### config.mk
export PLATFORM = asap7
export DESIGN_NAME = pmu_ahb_cmd_master
export DESIGN_NICKNAME = d
export VERILOG_FILES = /design/src/rtl/pmu_ahb_pkg.sv /design/src/rtl/pmu_cmd_fifo.sv /design/src/rtl/pmu_ahb_cmd_master.sv
export SDC_FILE = /design/constraint.sdc
export NUM_CORES = 1
export LEC_CHECK = 0
export BUFFER_PORTS_ARGS = -buffer_cell BUFx4_ASAP7_75t_R
export CORE_MARGIN = 2
export CORE_UTILIZATION = 30
export CORNER = BC
export DETAILED_ROUTE_END_ITERATION = 8
export GPL_ROUTABILITY_DRIVEN = 0
export MAX_ROUTING_LAYER = M5
export PLACE_DENSITY_LB_ADDON = 0.1
export SYNTH_ARGS = -nofsm -noshare
export SYNTH_HDL_FRONTEND = slang
export SYNTH_HIERARCHICAL = 1
export SYNTH_MINIMUM_KEEP_SIZE = 0
export SYNTH_SLANG_ARGS = --single-unit
### constraint.sdc
# times in ps, capacitances in fF
create_clock -name clk_i -period 370 [get_ports clk_i]
set_input_delay 18.5 -clock clk_i [delete_from_list [all_inputs] [get_ports clk_i]]
set_output_delay 18.5 -clock clk_i [all_outputs]
set_load 2 [all_outputs]
### src/rtl/pmu_ahb_pkg.sv
// Shared types for the PMU AHB command master: bus encodings, command record, FSM states.
// Latency: n/a (types and a pure helper function only).
// Backpressure: n/a.
package pmu_ahb_pkg;

    localparam int PMU_REG_W = 32;

    // HTRANS encodings; this master only ever drives IDLE and NONSEQ.
    typedef enum logic [1:0] {
        HT_IDLE   = 2'b00,
        HT_BUSY   = 2'b01,
        HT_NONSEQ = 2'b10,
        HT_SEQ    = 2'b11
    } htrans_e;

    localparam logic [1:0] HRESP_OKAY    = 2'b00;
    localparam logic [1:0] HRESP_ERROR   = 2'b01;
    localparam logic [2:0] HSIZE_WORD    = 3'b010;
    localparam logic [2:0] HBURST_SINGLE = 3'b000;

    // One queued bus command.
    typedef struct packed {
        logic                 write;
        logic [PMU_REG_W-1:0] addr;
        logic [PMU_REG_W-1:0] wdata;
    } cmd_t;

    // Master sequencing: one transfer at a time, no overlap between commands.
    typedef enum logic [1:0] {
        MS_IDLE,
        MS_ADDR,
        MS_DATA,
        MS_RESP
    } mstate_e;

    // A command may go on the bus only if it hits the PMU window and is word aligned.
    function automatic logic addr_ok(input logic [PMU_REG_W-1:0] addr,
                                     input logic [PMU_REG_W-1:0] base,
                                     input logic [PMU_REG_W-1:0] mask);
        return ((addr & ~mask) == base) && (addr[1:0] == 2'b00);
    endfunction

endpackage

### src/rtl/pmu_cmd_fifo.sv
// Synchronous FIFO of cmd_t entries with registered full/empty flags.
// Latency: a pushed entry is visible on dout_o the cycle after the push edge.
// Backpressure: pushes while full and pops while empty are ignored; full is registered, so a pop never frees space in the same cycle.
module pmu_cmd_fifo
    import pmu_ahb_pkg::*;
#(
    parameter int DEPTH = 2
) (
    input  logic clk_i,
    input  logic rst_i,
    input  logic push_i,
    input  cmd_t din_i,
    input  logic pop_i,
    output cmd_t dout_o,
    output logic full_o,
    output logic empty_o
);

    localparam int AW = (DEPTH > 1) ? $clog2(DEPTH) : 1;

    cmd_t          mem_q [DEPTH];
    logic [AW-1:0] wr_ptr_q, wr_ptr_d;
    logic [AW-1:0] rd_ptr_q, rd_ptr_d;
    logic [AW:0]   count_q, count_d;
    logic          do_push;
    logic          do_pop;

    assign full_o  = (count_q == (AW+1)'(DEPTH));
    assign empty_o = (count_q == '0);
    assign dout_o  = mem_q[rd_ptr_q];
    assign do_push = push_i && !full_o;
    assign do_pop  = pop_i && !empty_o;

    // Next pointers and occupancy; DEPTH is a power of two so pointers wrap naturally.
    always_comb begin
        wr_ptr_d = wr_ptr_q;
        rd_ptr_d = rd_ptr_q;
        count_d  = count_q;
        if (do_push) wr_ptr_d = wr_ptr_q + AW'(1);
        if (do_pop)  rd_ptr_d = rd_ptr_q + AW'(1);
        case ({do_push, do_pop})
            2'b10:   count_d = count_q + (AW+1)'(1);
            2'b01:   count_d = count_q - (AW+1)'(1);
            default: count_d = count_q;
        endcase
    end

    // Pointer and occupancy registers.
    always_ff @(posedge clk_i) begin
        if (rst_i) begin
            wr_ptr_q <= '0;
            rd_ptr_q <= '0;
            count_q  <= '0;
        end else begin
            wr_ptr_q <= wr_ptr_d;
            rd_ptr_q <= rd_ptr_d;
            count_q  <= count_d;
        end
    end

    // Storage needs no reset: entries are only read once counted in.
    always_ff @(posedge clk_i) begin
        if (do_push) mem_q[wr_ptr_q] <= din_i;
    end

endmodule

### src/rtl/pmu_ahb_cmd_master.sv
// AHB-lite master turning a valid/ready command stream into single NONSEQ word transfers to the PMU window.
// Latency: accept edge N -> rsp_valid_o sampled high at N+4 (zero wait), +1 per wait state, N+2 for local rejects.
// Backpressure: cmd_ready_o drops when the CMD_DEPTH-entry FIFO is full; responses hold until rsp_ready_i.
// Optional: define PMU_CMD_TIMEOUT_EN to abort transfers stalled for TIMEOUT_CYCLES with an error response.
module pmu_ahb_cmd_master
    import pmu_ahb_pkg::*;
#(
    parameter int                   REG_WIDTH      = 32,
    parameter logic [REG_WIDTH-1:0] HADDR_BASE     = 32'h80100000,
    parameter logic [REG_WIDTH-1:0] HMASK          = 32'h00000fff,
    parameter int                   CMD_DEPTH      = 2,
    parameter int                   TIMEOUT_CYCLES = 64
) (
    input  logic                 clk_i,
    input  logic                 rst_i,
    input  logic                 cmd_valid_i,
    output logic                 cmd_ready_o,
    input  logic                 cmd_write_i,
    input  logic [REG_WIDTH-1:0] cmd_addr_i,
    input  logic [REG_WIDTH-1:0] cmd_wdata_i,
    output logic                 rsp_valid_o,
    input  logic                 rsp_ready_i,
    output logic [REG_WIDTH-1:0] rsp_rdata_o,
    output logic                 rsp_err_o,
    output logic                 hsel_o,
    output logic [REG_WIDTH-1:0] haddr_o,
    output logic                 hwrite_o,
    output logic [1:0]           htrans_o,
    output logic [2:0]           hsize_o,
    output logic [2:0]           hburst_o,
    output logic [REG_WIDTH-1:0] hwdata_o,
    input  logic                 hready_i,
    input  logic [1:0]           hresp_i,
    input  logic [REG_WIDTH-1:0] hrdata_i
);

    mstate_e              state_q, state_d;
    logic [REG_WIDTH-1:0] haddr_q, haddr_d;
    logic                 hwrite_q, hwrite_d;
    logic [REG_WIDTH-1:0] hwdata_q, hwdata_d;
    logic [REG_WIDTH-1:0] rdata_q, rdata_d;
    logic                 err_q, err_d;

    cmd_t fifo_din;
    cmd_t fifo_dout;
    logic fifo_full;
    logic fifo_empty;
    logic fifo_pop;
    logic tmo_hit;

    assign fifo_din.write = cmd_write_i;
    assign fifo_din.addr  = cmd_addr_i;
    assign fifo_din.wdata = cmd_wdata_i;
    assign cmd_ready_o    = !fifo_full;

    pmu_cmd_fifo #(
        .DEPTH (CMD_DEPTH)
    ) u_fifo (
        .clk_i   (clk_i),
        .rst_i   (rst_i),
        .push_i  (cmd_valid_i && cmd_ready_o),
        .din_i   (fifo_din),
        .pop_i   (fifo_pop),
        .dout_o  (fifo_dout),
        .full_o  (fifo_full),
        .empty_o (fifo_empty)
    );

`ifdef PMU_CMD_TIMEOUT_EN
    localparam int TW = $clog2(TIMEOUT_CYCLES + 1);

    logic [TW-1:0] wait_cnt_q, wait_cnt_d;
    logic          bus_busy;

    // Count consecutive not-ready cycles of the current transfer; fire on the last allowed one.
    always_comb begin
        bus_busy   = (state_q == MS_ADDR) || (state_q == MS_DATA);
        tmo_hit    = bus_busy && !hready_i && (wait_cnt_q == TW'(TIMEOUT_CYCLES - 1));
        wait_cnt_d = (!bus_busy || hready_i || tmo_hit) ? '0 : wait_cnt_q + TW'(1);
    end

    // Wait counter register.
    always_ff @(posedge clk_i) begin
        if (rst_i) wait_cnt_q <= '0;
        else       wait_cnt_q <= wait_cnt_d;
    end
`else
    assign tmo_hit = 1'b0;
`endif

    // Transfer sequencing: pop, address phase, data phase, hold response until taken.
    always_comb begin
        state_d  = state_q;
        haddr_d  = haddr_q;
        hwrite_d = hwrite_q;
        hwdata_d = hwdata_q;
        rdata_d  = rdata_q;
        err_d    = err_q;
        fifo_pop = 1'b0;
        case (state_q)
            MS_IDLE: begin
                if (!fifo_empty) begin
                    fifo_pop = 1'b1;
                    rdata_d  = '0;
                    if (!addr_ok(fifo_dout.addr, HADDR_BASE, HMASK)) begin
                        // Rejected locally: never reaches the bus.
                        err_d   = 1'b1;
                        state_d = MS_RESP;
                    end else begin
                        haddr_d  = fifo_dout.addr;
                        hwrite_d = fifo_dout.write;
                        hwdata_d = fifo_dout.wdata;
                        err_d    = 1'b0;
                        state_d  = MS_ADDR;
                    end
                end
            end
            MS_ADDR: begin
                if (hready_i) begin
                    state_d = MS_DATA;
                end else if (tmo_hit) begin
                    err_d   = 1'b1;
                    rdata_d = '0;
                    state_d = MS_RESP;
                end
            end
            MS_DATA: begin
                // The first ERROR cycle (hready low) just holds; completion needs hready high.
                if (hready_i) begin
                    if (hresp_i == HRESP_OKAY) begin
                        err_d = 1'b0;
                        if (!hwrite_q) rdata_d = hrdata_i;
                    end else begin
                        err_d   = 1'b1;
                        rdata_d = '0;
                    end
                    state_d = MS_RESP;
                end else if (tmo_hit) begin
                    err_d   = 1'b1;
                    rdata_d = '0;
                    state_d = MS_RESP;
                end
            end
            MS_RESP: begin
                if (rsp_ready_i) state_d = MS_IDLE;
            end
            default: state_d = MS_IDLE;
        endcase
    end

    // State and transfer registers; reset abandons any transfer and pending response.
    always_ff @(posedge clk_i) begin
        if (rst_i) begin
            state_q  <= MS_IDLE;
            haddr_q  <= '0;
            hwrite_q <= 1'b0;
            hwdata_q <= '0;
            rdata_q  <= '0;
            err_q    <= 1'b0;
        end else begin
            state_q  <= state_d;
            haddr_q  <= haddr_d;
            hwrite_q <= hwrite_d;
            hwdata_q <= hwdata_d;
            rdata_q  <= rdata_d;
            err_q    <= err_d;
        end
    end

    assign hsel_o      = (state_q == MS_ADDR);
    assign htrans_o    = (state_q == MS_ADDR) ? HT_NONSEQ : HT_IDLE;
    assign haddr_o     = haddr_q;
    assign hwrite_o    = hwrite_q;
    assign hwdata_o    = hwdata_q;
    assign hsize_o     = HSIZE_WORD;
    assign hburst_o    = HBURST_SINGLE;
    assign rsp_valid_o = (state_q == MS_RESP);
    assign rsp_rdata_o = rdata_q;
    assign rsp_err_o   = err_q;

endmodule

==> flow_metrics.py, run 1 <==
metrics = {
    "run_status": {
        "status": "finished clean",
    },
    "grt": {
        "grt_usage_pct": 7.49,
        "grt_max_degree": 67,
        "overflow": 0,
        "grt_pass1_vias": 10100,
        "grt_pass1_wl_mm": 5.27,
    },
    "drt": {
        "dr_wl_m3_mm": 1.44,
        "m2_length_mm": 1.57,
        "wl_m4_um": 225,
        "vias": 10800,
        "first_pass_iters": 4,
        "finalWirelength_mm": 3.41,
        "drt-vias-per-instance": 5.80,
        "post_drt_wl_per_cell_um": 1.84,
        "drc_errors": 0,
        "drtIter0Drc": 178,
        "ant_nets": 0,
    },
    "final_layout": {
        "final_cell_mix": "BUFx2, DFFHQNx1, INVx1",
        "diodes": 0,
        "nets": 1787,
        "fillerInstances": 2591,
        "stdcell_area_um2": 200,
        "drive_above_1_share_pct": 48.1,
        "instances_no_fill": 1855,
        "final_common_cell": "BUFx2",
        "areaGrowthSynthToFinish_pct": 33.4,
    },
    "logic_synthesis": {
        "synth.top_cells.by_area": "DFFHQNx1, NAND2x1, NOR2x1",
        "synthAdderAreaFrac_pct": 0,
        "avgSynthCellArea_um2": 0.127,
        "synth_comb_area_leader": "simple AND/OR/NAND/NOR gates",
        "synth_cell_types": 27,
        "synth_warnings": 33,
        "synth_xor_area_share_pct": 0.107,
        "synth-compound-area-share_pct": 20.0,
        "syn_inst": 1180,
        "synth_top_area_share_pct": 45.7,
        "yosys.area.top_type": "DFFHQNx1",
        "ys_ff_latch": 235,
        "yosysSeqAreaShare_pct": 45.7,
        "synth-simple-area-share_pct": 21.0,
        "syn-cell-area_um2": 150,
    },
    "placement": {
        "io_buffers": 205,
        "dp_cells": 1487,
        "pre_cts_slack_ps": 45.8,
        "placed_area_um2": 168,
        "dp_hpwl_mm": 2.34,
    },
    "die": {
        "rows": 82,
        "start_util_pct": 30.4,
        "io_pins": 213,
        "core_um2": 494,
        "dieArea_um2": 695,
        "die_w_um": 26.4,
        "die_h_um": 26.4,
    },
    "timing": {
        "clock-skew-final_ps": 5.98,
        "report.final.slew_viol_count": 0,
        "rsz0062_at_grt": "no",
        "period_share_pct": 86.9,
        "fmax_ghz": 3.11,
        "setup_ws_ps": 48.3,
        "hold_viol": 0,
        "slew_headroom_pct": 56.8,
        "hold-worst-slack_ps": 3.67,
        "tns_ps": 0,
        "period_minus_slack_ps": 322,
        "worst_pin_slew_ps": 138,
        "setup_viol": 0,
    },
    "worst_setup_path": {
        "end_kind": "flip-flop",
        "path_class": "flip-flop to flip-flop",
        "r2r_end": "hwdata_o[28]",
        "reg2reg_depth": 8,
        "rrSetupSlack_ps": 48,
        "cp_max_fo": 28,
        "crit_arrival_ps": 375,
        "crit_required_ps": 423,
        "critPathLaunchType": "flip-flop",
    },
    "clock_tree": {
        "root_buffer": "BUFx8",
        "cts_max_level": 1,
        "cts_setup_buffers": 0,
        "clock_sinks": 235,
        "clock_path_buffers": 3,
        "cts_tree": "built",
        "clkLatencyLatePin_ps": 64,
        "clk_pin_slew_ps": 14,
        "cts_inserted_buffers": 15,
    },
    "power_and_ir_drop": {
        "power.density_nw_per_um2": 18900,
        "peakVddDrop_uv": 7270,
        "leakagePower_nw": 126,
    },
    "worst_hold_path": {
        "hold-path-cell-count": 4,
        "hp-start": "cmd_valid_i",
        "hp-class": "primary input to flip-flop",
        "whs_endpoint": "u_fifo/wr_ptr_q",
    },
    "run": {
        "drv_cap": 0,
    },
}
stage by stage:
| step | utilization [%] | total power [mW] |
|---|---|---|
| finish | 40.5 | 3.79 |
| floorplan | - | 2.71 |
| detailed placement | 34.0 | 2.80 |
| CTS | 39.9 | 3.81 |
| global route | 40.5 | 3.93 |
| global placement | 34.0 | 2.80 |
worst max path at each step:
stage	cells after the start	end	slack, ps	start
6_report	8	hwdata_o[28]	48	flip-flop
5_1_grt	8	hwdata_o[24]	39	flip-flop
4_1_cts	8	hwdata_o[6]	50	flip-flop
3_5_place_dp	8	hwdata_o[8]	46	flip-flop
3_3_place_gp	8	hwdata_o[1]	46	flip-flop
2_1_floorplan	11	hwdata_o[23]	89	flip-flop
sequential cells by signal, summed over array words and instances, names as in the netlist, named ones only:
name and cells:
haddr_o 32, hwrite_o 1, rsp_err_o 1, rsp_rdata_o 32, u_fifo/wr_ptr_q 1, u_fifo/rd_ptr_q 1
u_fifo/mem_q 130, state_q 2, u_fifo/count_q 2, hwdata_o 32
Yosys cell counts (all sizes together):
master / n
OR4: 4
OR5: 3
AO32: 1
OR3: 35
NAND2: 148
AO21: 131
XOR2: 1
OR2: 4
BUF: 87
AO211: 1
OA21: 71
OA211: 48
AOI21: 37
INV: 210
DFFHQN: 235
AND3: 21
AND2: 5
TIEHI: 1
NOR2: 136
TIELO: 1
routing by layer:
metal	GRT usage [%]	part of all wire, %	vias up
M4	1.96	6.6	134
M7	-	0	-
M5	1.88	5.2	0
M6	-	0	0
M2	14.1	46	5592
M1	-	-	4659
M3	10.3	42	369
power breakdown:
| group | switching (mW) | internal, mW | leakage [nW] | total [mW] |
|---|---|---|---|---|
| combinational | 0.553 | 0.760 | 81.5 | 1.31 |
| sequential | 0.202 | 1.42 | 37.7 | 1.62 |
| clock | 0.357 | 0.494 | 6.54 | 0.851 |
| total | 1.11 | 2.68 | 126 | 3.79 |
what timing repair did:
action / 4_1_cts / 5_1_grt
hold buffers: 303 / 40
endpoints found under the hold margin: 166 / 21
resized for setup: 0 / 0
kinds of logic (layout without fill, tap and decap cells):
kind of cell	Yosys count	count (layout)
xor gates and xnor gates	1	1
AOI/OAI and AO/OA	289	289
and+or+nand+nor	356	356
DFF	235	235
buffers and inverters	297	803
other	2	7
layout make-up:
type                       instances  area [um2]  share of cell area [%]
clock buffer                      23        6.42                    3.21
timing repair buffer             568        48.6                    24.3
inverter                         210        9.20                    4.60
sequential                       235        68.6                    34.3
tap                              164        4.78                    2.39
clock inverter                     2       0.423                   0.211
multi-input combinational        646        61.7                    30.9
tie                                7       0.306                   0.153
worst max-delay path, stage by stage, from the launching register on:
cell and delay (ps):
DFFHQNx3 64, BUFx6f 29, OA21x2 23, OR4x1 25
OR5x1 35, OR4x2 57, BUFx6f 32, NAND2x1 11
OA211x2 20
No activity file was read; power rests on OpenSTA's default activity.
==> run 2: changes to the inputs <==
- ABC_AREA: not set -> 1
==> flow_metrics.py, run 2 <==
metrics = {
    "logic_synthesis": {
        "synth_cell_types": 28,
        "yosysSeqAreaShare_pct": 41.3,
        "ys_ff_latch": 235,
        "yosysMostFrequentCell": "DFFHQNx1",
        "synth_common_cells": "DFFHQNx1, INVx1, OAI21x1",
        "synth.top_cells.by_area": "DFFHQNx1, OAI21x1, NAND2x1",
        "synthFlopType": "DFFHQNx1",
        "synth_top_area_share_pct": 41.3,
        "syn_inst": 1295,
        "syn-cell-area_um2": 166,
        "avgSynthCellArea_um2": 0.128,
        "async_flop_share_pct": 0,
        "yosys.area.top_type": "DFFHQNx1",
        "synth_warnings": 33,
    },
    "worst_setup_path": {
        "critPathLaunchType": "flip-flop",
        "critPathBufInv": 2,
        "cp_slowest_cell": "DFFHQNx3",
        "crit_chain": "BUFx3, NOR2x1, AO21x1, NOR2x1, NAND2x1, NOR2x1, NAND2x1, NOR2x2, BUFx6f, NAND3x1, AOI21x1",
        "rrSetupSlack_ps": 39,
        "crit_required_ps": 427,
        "r2r_end": "hwdata_o[3]",
        "max_stage_delay_ps": 74,
        "end_kind": "flip-flop",
        "cp_max_fo": 43,
        "path_delay_family": "simple AND/OR/NAND/NOR gates",
        "cp_common_cell": "NOR2x1",
        "reg2reg_depth": 11,
        "path_class": "flip-flop to flip-flop",
        "crit_arrival_ps": 389,
    },
    "worst_hold_path": {
        "hp-start": "cmd_wdata_i[27]",
        "hold-path-cell-count": 5,
        "hp-class": "primary input to flip-flop",
        "whs_endpoint": "u_fifo/mem_q[0][27]",
    },
    "timing": {
        "period_share_pct": 89.5,
        "report.final.slew_viol_count": 0,
        "fmax_ghz": 3.02,
        "period_minus_slack_ps": 331,
        "setup_ws_ps": 38.7,
        "setup_viol": 0,
        "rsz0062_at_grt": "no",
        "worst_pin_slew_ps": 174,
        "hold-worst-slack_ps": 2.90,
        "clock-skew-final_ps": 6.30,
        "hold_viol": 0,
        "slew_headroom_pct": 45.7,
        "tns_ps": 0,
    },
    "die": {
        "core_um2": 544,
        "die_w_um": 27.5,
        "die_h_um": 27.5,
        "start_util_pct": 30.5,
        "dieArea_um2": 757,
        "rows": 86,
        "io_pins": 213,
    },
    "placement": {
        "dp_cells": 1608,
        "pre_cts_slack_ps": 50.6,
        "io_buffers": 205,
        "dp_hpwl_mm": 2.68,
        "placed_area_um2": 187,
    },
    "power_and_ir_drop": {
        "peakVddDrop_uv": 4700,
        "leakagePower_nw": 135,
        "power.density_nw_per_um2": 16500,
        "p_total_mw": 3.58,
    },
    "clock_tree": {
        "clkLatencyLatePin_ps": 65,
        "root_buffer": "BUFx8",
        "cts_max_level": 1,
        "clock_path_buffers": 3,
        "cts_tree": "built",
        "cts_resized": 0,
        "clock_sinks": 235,
        "cts_inserted_buffers": 15,
        "clk_pin_slew_ps": 13,
    },
    "grt": {
        "grt_max_degree": 46,
        "grt_pass1_wl_mm": 5.98,
        "overflow": 0,
        "grt_pass1_vias": 11300,
        "grt_usage_pct": 7.81,
    },
    "final_layout": {
        "stdcell_area_um2": 217,
        "final_cell_mix": "BUFx2, DFFHQNx1, INVx1",
        "largest_reg_flops": 130,
        "areaGrowthSynthToFinish_pct": 31.1,
        "nets": 1882,
        "drive_above_1_share_pct": 33.9,
        "instances_no_fill": 1958,
        "final_common_cell": "BUFx2",
        "regMostFlops": "u_fifo/mem_q",
        "utilization_pct": 39.9,
        "diodes": 0,
    },
    "drt": {
        "post_drt_wl_per_cell_um": 1.92,
        "vias": 11400,
        "drtIter0Drc": 197,
        "first_pass_iters": 4,
        "drc_errors": 0,
        "ant_nets": 0,
        "drt-vias-per-instance": 5.83,
        "finalWirelength_mm": 3.77,
    },
    "run_status": {
        "status": "finished clean",
    },
    "run": {
        "drv_cap": 0,
    },
}
[run 2: changes by cell type after synthesis, moves of 28 or more]
| cell | before | now |
|---|---|---|
| OAI21x1 | 0 | 179 |
| NAND3x1 | 0 | 78 |
| AO21x2 | 70 | 0 |
| OA21x2 | 71 | 5 |
| OA211x2 | 48 | 0 |
| AOI21x1 | 37 | 81 |
| OR3x1 | 35 | 2 |
| NAND2x1 | 148 | 176 |
[run 2: worst reg2reg max path, stage delays in order (launching register included)]
cell and delay (ps):
DFFHQNx3 74, BUFx3 35, NOR2x1 11, AO21x1 17
NOR2x1 12, NAND2x1 10, NOR2x1 17, NAND2x1 19
NOR2x2 12, BUFx6f 25, NAND3x1 84, AOI21x1 9
[run 2: logic make-up (layout without fill, tap and decap cells)]
kind of cell           count (synthesis)  count (layout)  synth area share (%)
buffers and inverters                307             793                  10.7
AOI/OAI and AO/OA                    333             333                  22.2
and+or+nand+nor                      418             418                  25.7
other                                  2               7                0.0528
DFF                                  235             235                  41.3
[run 2: metal layers]
| layer | track usage, % | vias up | part of all wire (%) | wire length (um) |
|---|---|---|---|---|
| M6 | - | 0 | 0 | 0 |
| M1 | - | 4981 | - | - |
| M2 | 14.3 | 5972 | 45 | 1700 |
| M7 | - | - | 0 | 0 |
| M5 | 1.71 | 0 | 4.3 | 162 |
| M4 | 1.71 | 131 | 6.1 | 230 |
| M3 | 11.6 | 336 | 44 | 1670 |
[run 2: how the worst max path moves through the flow]
stage                          from           end  slack, ps  cells after the start
after floorplan           flip-flop   haddr_o[16]        114                     12
after global placement    flip-flop  hwdata_o[12]         53                     11
after detailed placement  flip-flop   hwdata_o[4]         51                     11
after CTS                 flip-flop   hwdata_o[4]         52                     11
after global routing      flip-flop  hwdata_o[11]         21                     11
final                     flip-flop   hwdata_o[3]         39                     11
[run 2: timing repair]
action,in CTS,in global routing
setup buffers,0,0
endpoints found under the hold margin,165,0
hold buffers,325,0
[run 2: power by group]
group,switching (mW),leakage [nW],total [mW],internal (mW)
clock,0.369,6.93,0.888,0.519
combinational,0.670,90.6,1.11,0.442
sequential,0.206,37.6,1.58,1.38
[run 2: area by class of cell]
cell class                      count  area [um2]
Timing Repair Buffer              557        47.6
Clock inverter                      4       0.365
Sequential cell                   235        68.6
Clock buffer                       21        6.59
Tie cell                            7       0.306
Multi-Input combinational cell    751        79.6
Fill cell                        2785         327
Inverter                          211        9.30
Tap cell                          172        5.02
==> run 3: changes to the inputs <==
- HOLD_SLACK_MARGIN: not set -> 5.0
- PLACE_DENSITY: not set -> 0.55
- PLACE_DENSITY_LB_ADDON: 0.1 -> not set
- SKIP_LAST_GASP: not set -> 1
==> flow_metrics.py, run 3 (synthesis results as in run 2) <==
metrics = {
    "run_status": {
        "status": "finished clean",
    },
    "drt": {
        "ant_nets": 0,
        "first_pass_iters": 4,
        "finalWirelength_mm": 3.82,
        "drtIter0Drc": 174,
        "post_drt_wl_per_cell_um": 1.93,
        "m2_length_mm": 1.71,
        "drt-vias-per-instance": 5.93,
        "wl_m4_um": 258,
        "vias": 11700,
        "drc_errors": 0,
        "dr_wl_m3_mm": 1.68,
    },
    "worst_setup_path": {
        "crit_required_ps": 431,
        "crit_arrival_ps": 400,
        "cp_max_fo": 56,
        "end_kind": "flip-flop",
        "critPathLaunchType": "flip-flop",
        "path_class": "flip-flop to flip-flop",
    },
    "die": {
        "io_pins": 213,
        "core_um2": 544,
        "die_w_um": 27.5,
        "dieArea_um2": 757,
        "start_util_pct": 30.5,
        "rows": 86,
        "die_h_um": 27.5,
    },
    "timing": {
        "hold_viol": 0,
        "period_share_pct": 91.7,
        "report.final.slew_viol_count": 0,
        "tns_ps": 0,
        "worst_pin_slew_ps": 241,
        "fmax_ghz": 2.95,
        "period_minus_slack_ps": 339,
        "slew_headroom_pct": 24.8,
        "clock-skew-final_ps": 6.69,
        "rsz0062_at_grt": "no",
        "setup_viol": 0,
    },
    "run": {
        "drv_cap": 0,
    },
    "clock_tree": {
        "clkLatencyLatePin_ps": 65,
        "cts_setup_buffers": 0,
        "cts_inserted_buffers": 15,
        "root_buffer": "BUFx8",
        "clk_pin_slew_ps": 14,
        "clock_sinks": 235,
        "cts_max_level": 1,
        "cts_tree": "built",
        "clock_path_buffers": 3,
    },
    "placement": {
        "dp_hpwl_mm": 2.67,
        "io_buffers": 205,
        "placed_area_um2": 187,
        "dp_cells": 1605,
    },
    "final_layout": {
        "diodes": 0,
        "stdcell_area_um2": 218,
        "nets": 1903,
        "final_common_cell": "BUFx2",
        "areaGrowthSynthToFinish_pct": 31.5,
        "largest_reg_flops": 130,
        "final_cell_mix": "BUFx2, DFFHQNx1, INVx1",
        "regMostFlops": "u_fifo/mem_q",
        "drive_above_1_share_pct": 34.6,
        "instances_no_fill": 1979,
    },
    "worst_hold_path": {
        "hp-class": "primary input to flip-flop",
    },
    "grt": {
        "grt_max_degree": 64,
        "grt_usage_pct": 7.85,
        "grt_pass1_wl_mm": 5.97,
        "overflow": 0,
        "grt_pass1_vias": 11400,
    },
    "power_and_ir_drop": {
        "peakVddDrop_uv": 4720,
        "leakagePower_nw": 135,
        "p_total_mw": 3.48,
        "power.density_nw_per_um2": 16000,
    },
}
run 3: changes by cell type in the layout (fill, tap and decap cells not counted), sizes merged:
cell	previous run	this run
BUF	578	600
CKINVDC	0	1
INV	215	213
run 3: area by class of cell:
cell class / count / area, um2
clock buffer: 22 / 5.22
clock inverter: 3 / 0.539
fill: 2678 / 326
inverter: 211 / 9.30
multi-input combinational: 751 / 79.6
sequential: 235 / 68.6
tap: 172 / 5.02
tie: 7 / 0.306
timing repair buffer: 578 / 49.5
run 3: final timing paths:
kind                       startpoint  slack, ps                  end  cells after the start
setup / recovery    u_fifo/count_q[0]         31  u_fifo/mem_q[0][48]                     11
hold / removal         cmd_wdata_i[4]          9   u_fifo/mem_q[1][4]                      6
setup reg to reg    u_fifo/count_q[0]         31  u_fifo/mem_q[0][48]                     11
hold reg to reg   u_fifo/mem_q[0][53]         35  u_fifo/mem_q[0][53]                      1
run 3: power by group:
| group | internal (mW) | switching, mW | leakage [nW] |
|---|---|---|---|
| logic | 0.470 | 0.678 | 91.9 |
| registers | 1.38 | 0.207 | 37.6 |
| clock network | 0.391 | 0.356 | 5.31 |
| total | 2.24 | 1.24 | 135 |
run 3: repair_timing:
action,4_1_cts,5_1_grt
hold buffers,327,22
gates resized for setup,0,0
hold endpoints to repair,181,13
run 3: metrics by stage:
stage                     worst slack [ps]  util, %  hold slack [ps]
after floorplan                        114        -             21.4
after global placement                52.8     34.3             34.8
after detailed placement              53.0     34.3             34.9
after CTS                             52.8     39.8            -13.8
after global routing                  10.6     40.1             5.44
final                                 30.7     40.1             9.49
run 3: worst max-delay path, cell delays in order (launching register included):
cell	delay, ps
DFFHQNx1	50
INVx2	18
NOR2x1	13
INVx1	9
AND2x2	21
OAI21x1	17
NOR2x2	41
BUFx24	36
NAND2x1	26
BUFx2	19
OAI21x1	7
BUFx2	19
run 3: routing by layer:
layer,vias to the layer above,GRT usage (%),share of wire [%]
M7,-,-,0
M3,400,11.4,44
M1,5023,-,-
M2,6192,14.6,45
M5,0,1.61,4.7
M4,119,1.80,6.8
M6,0,-,0
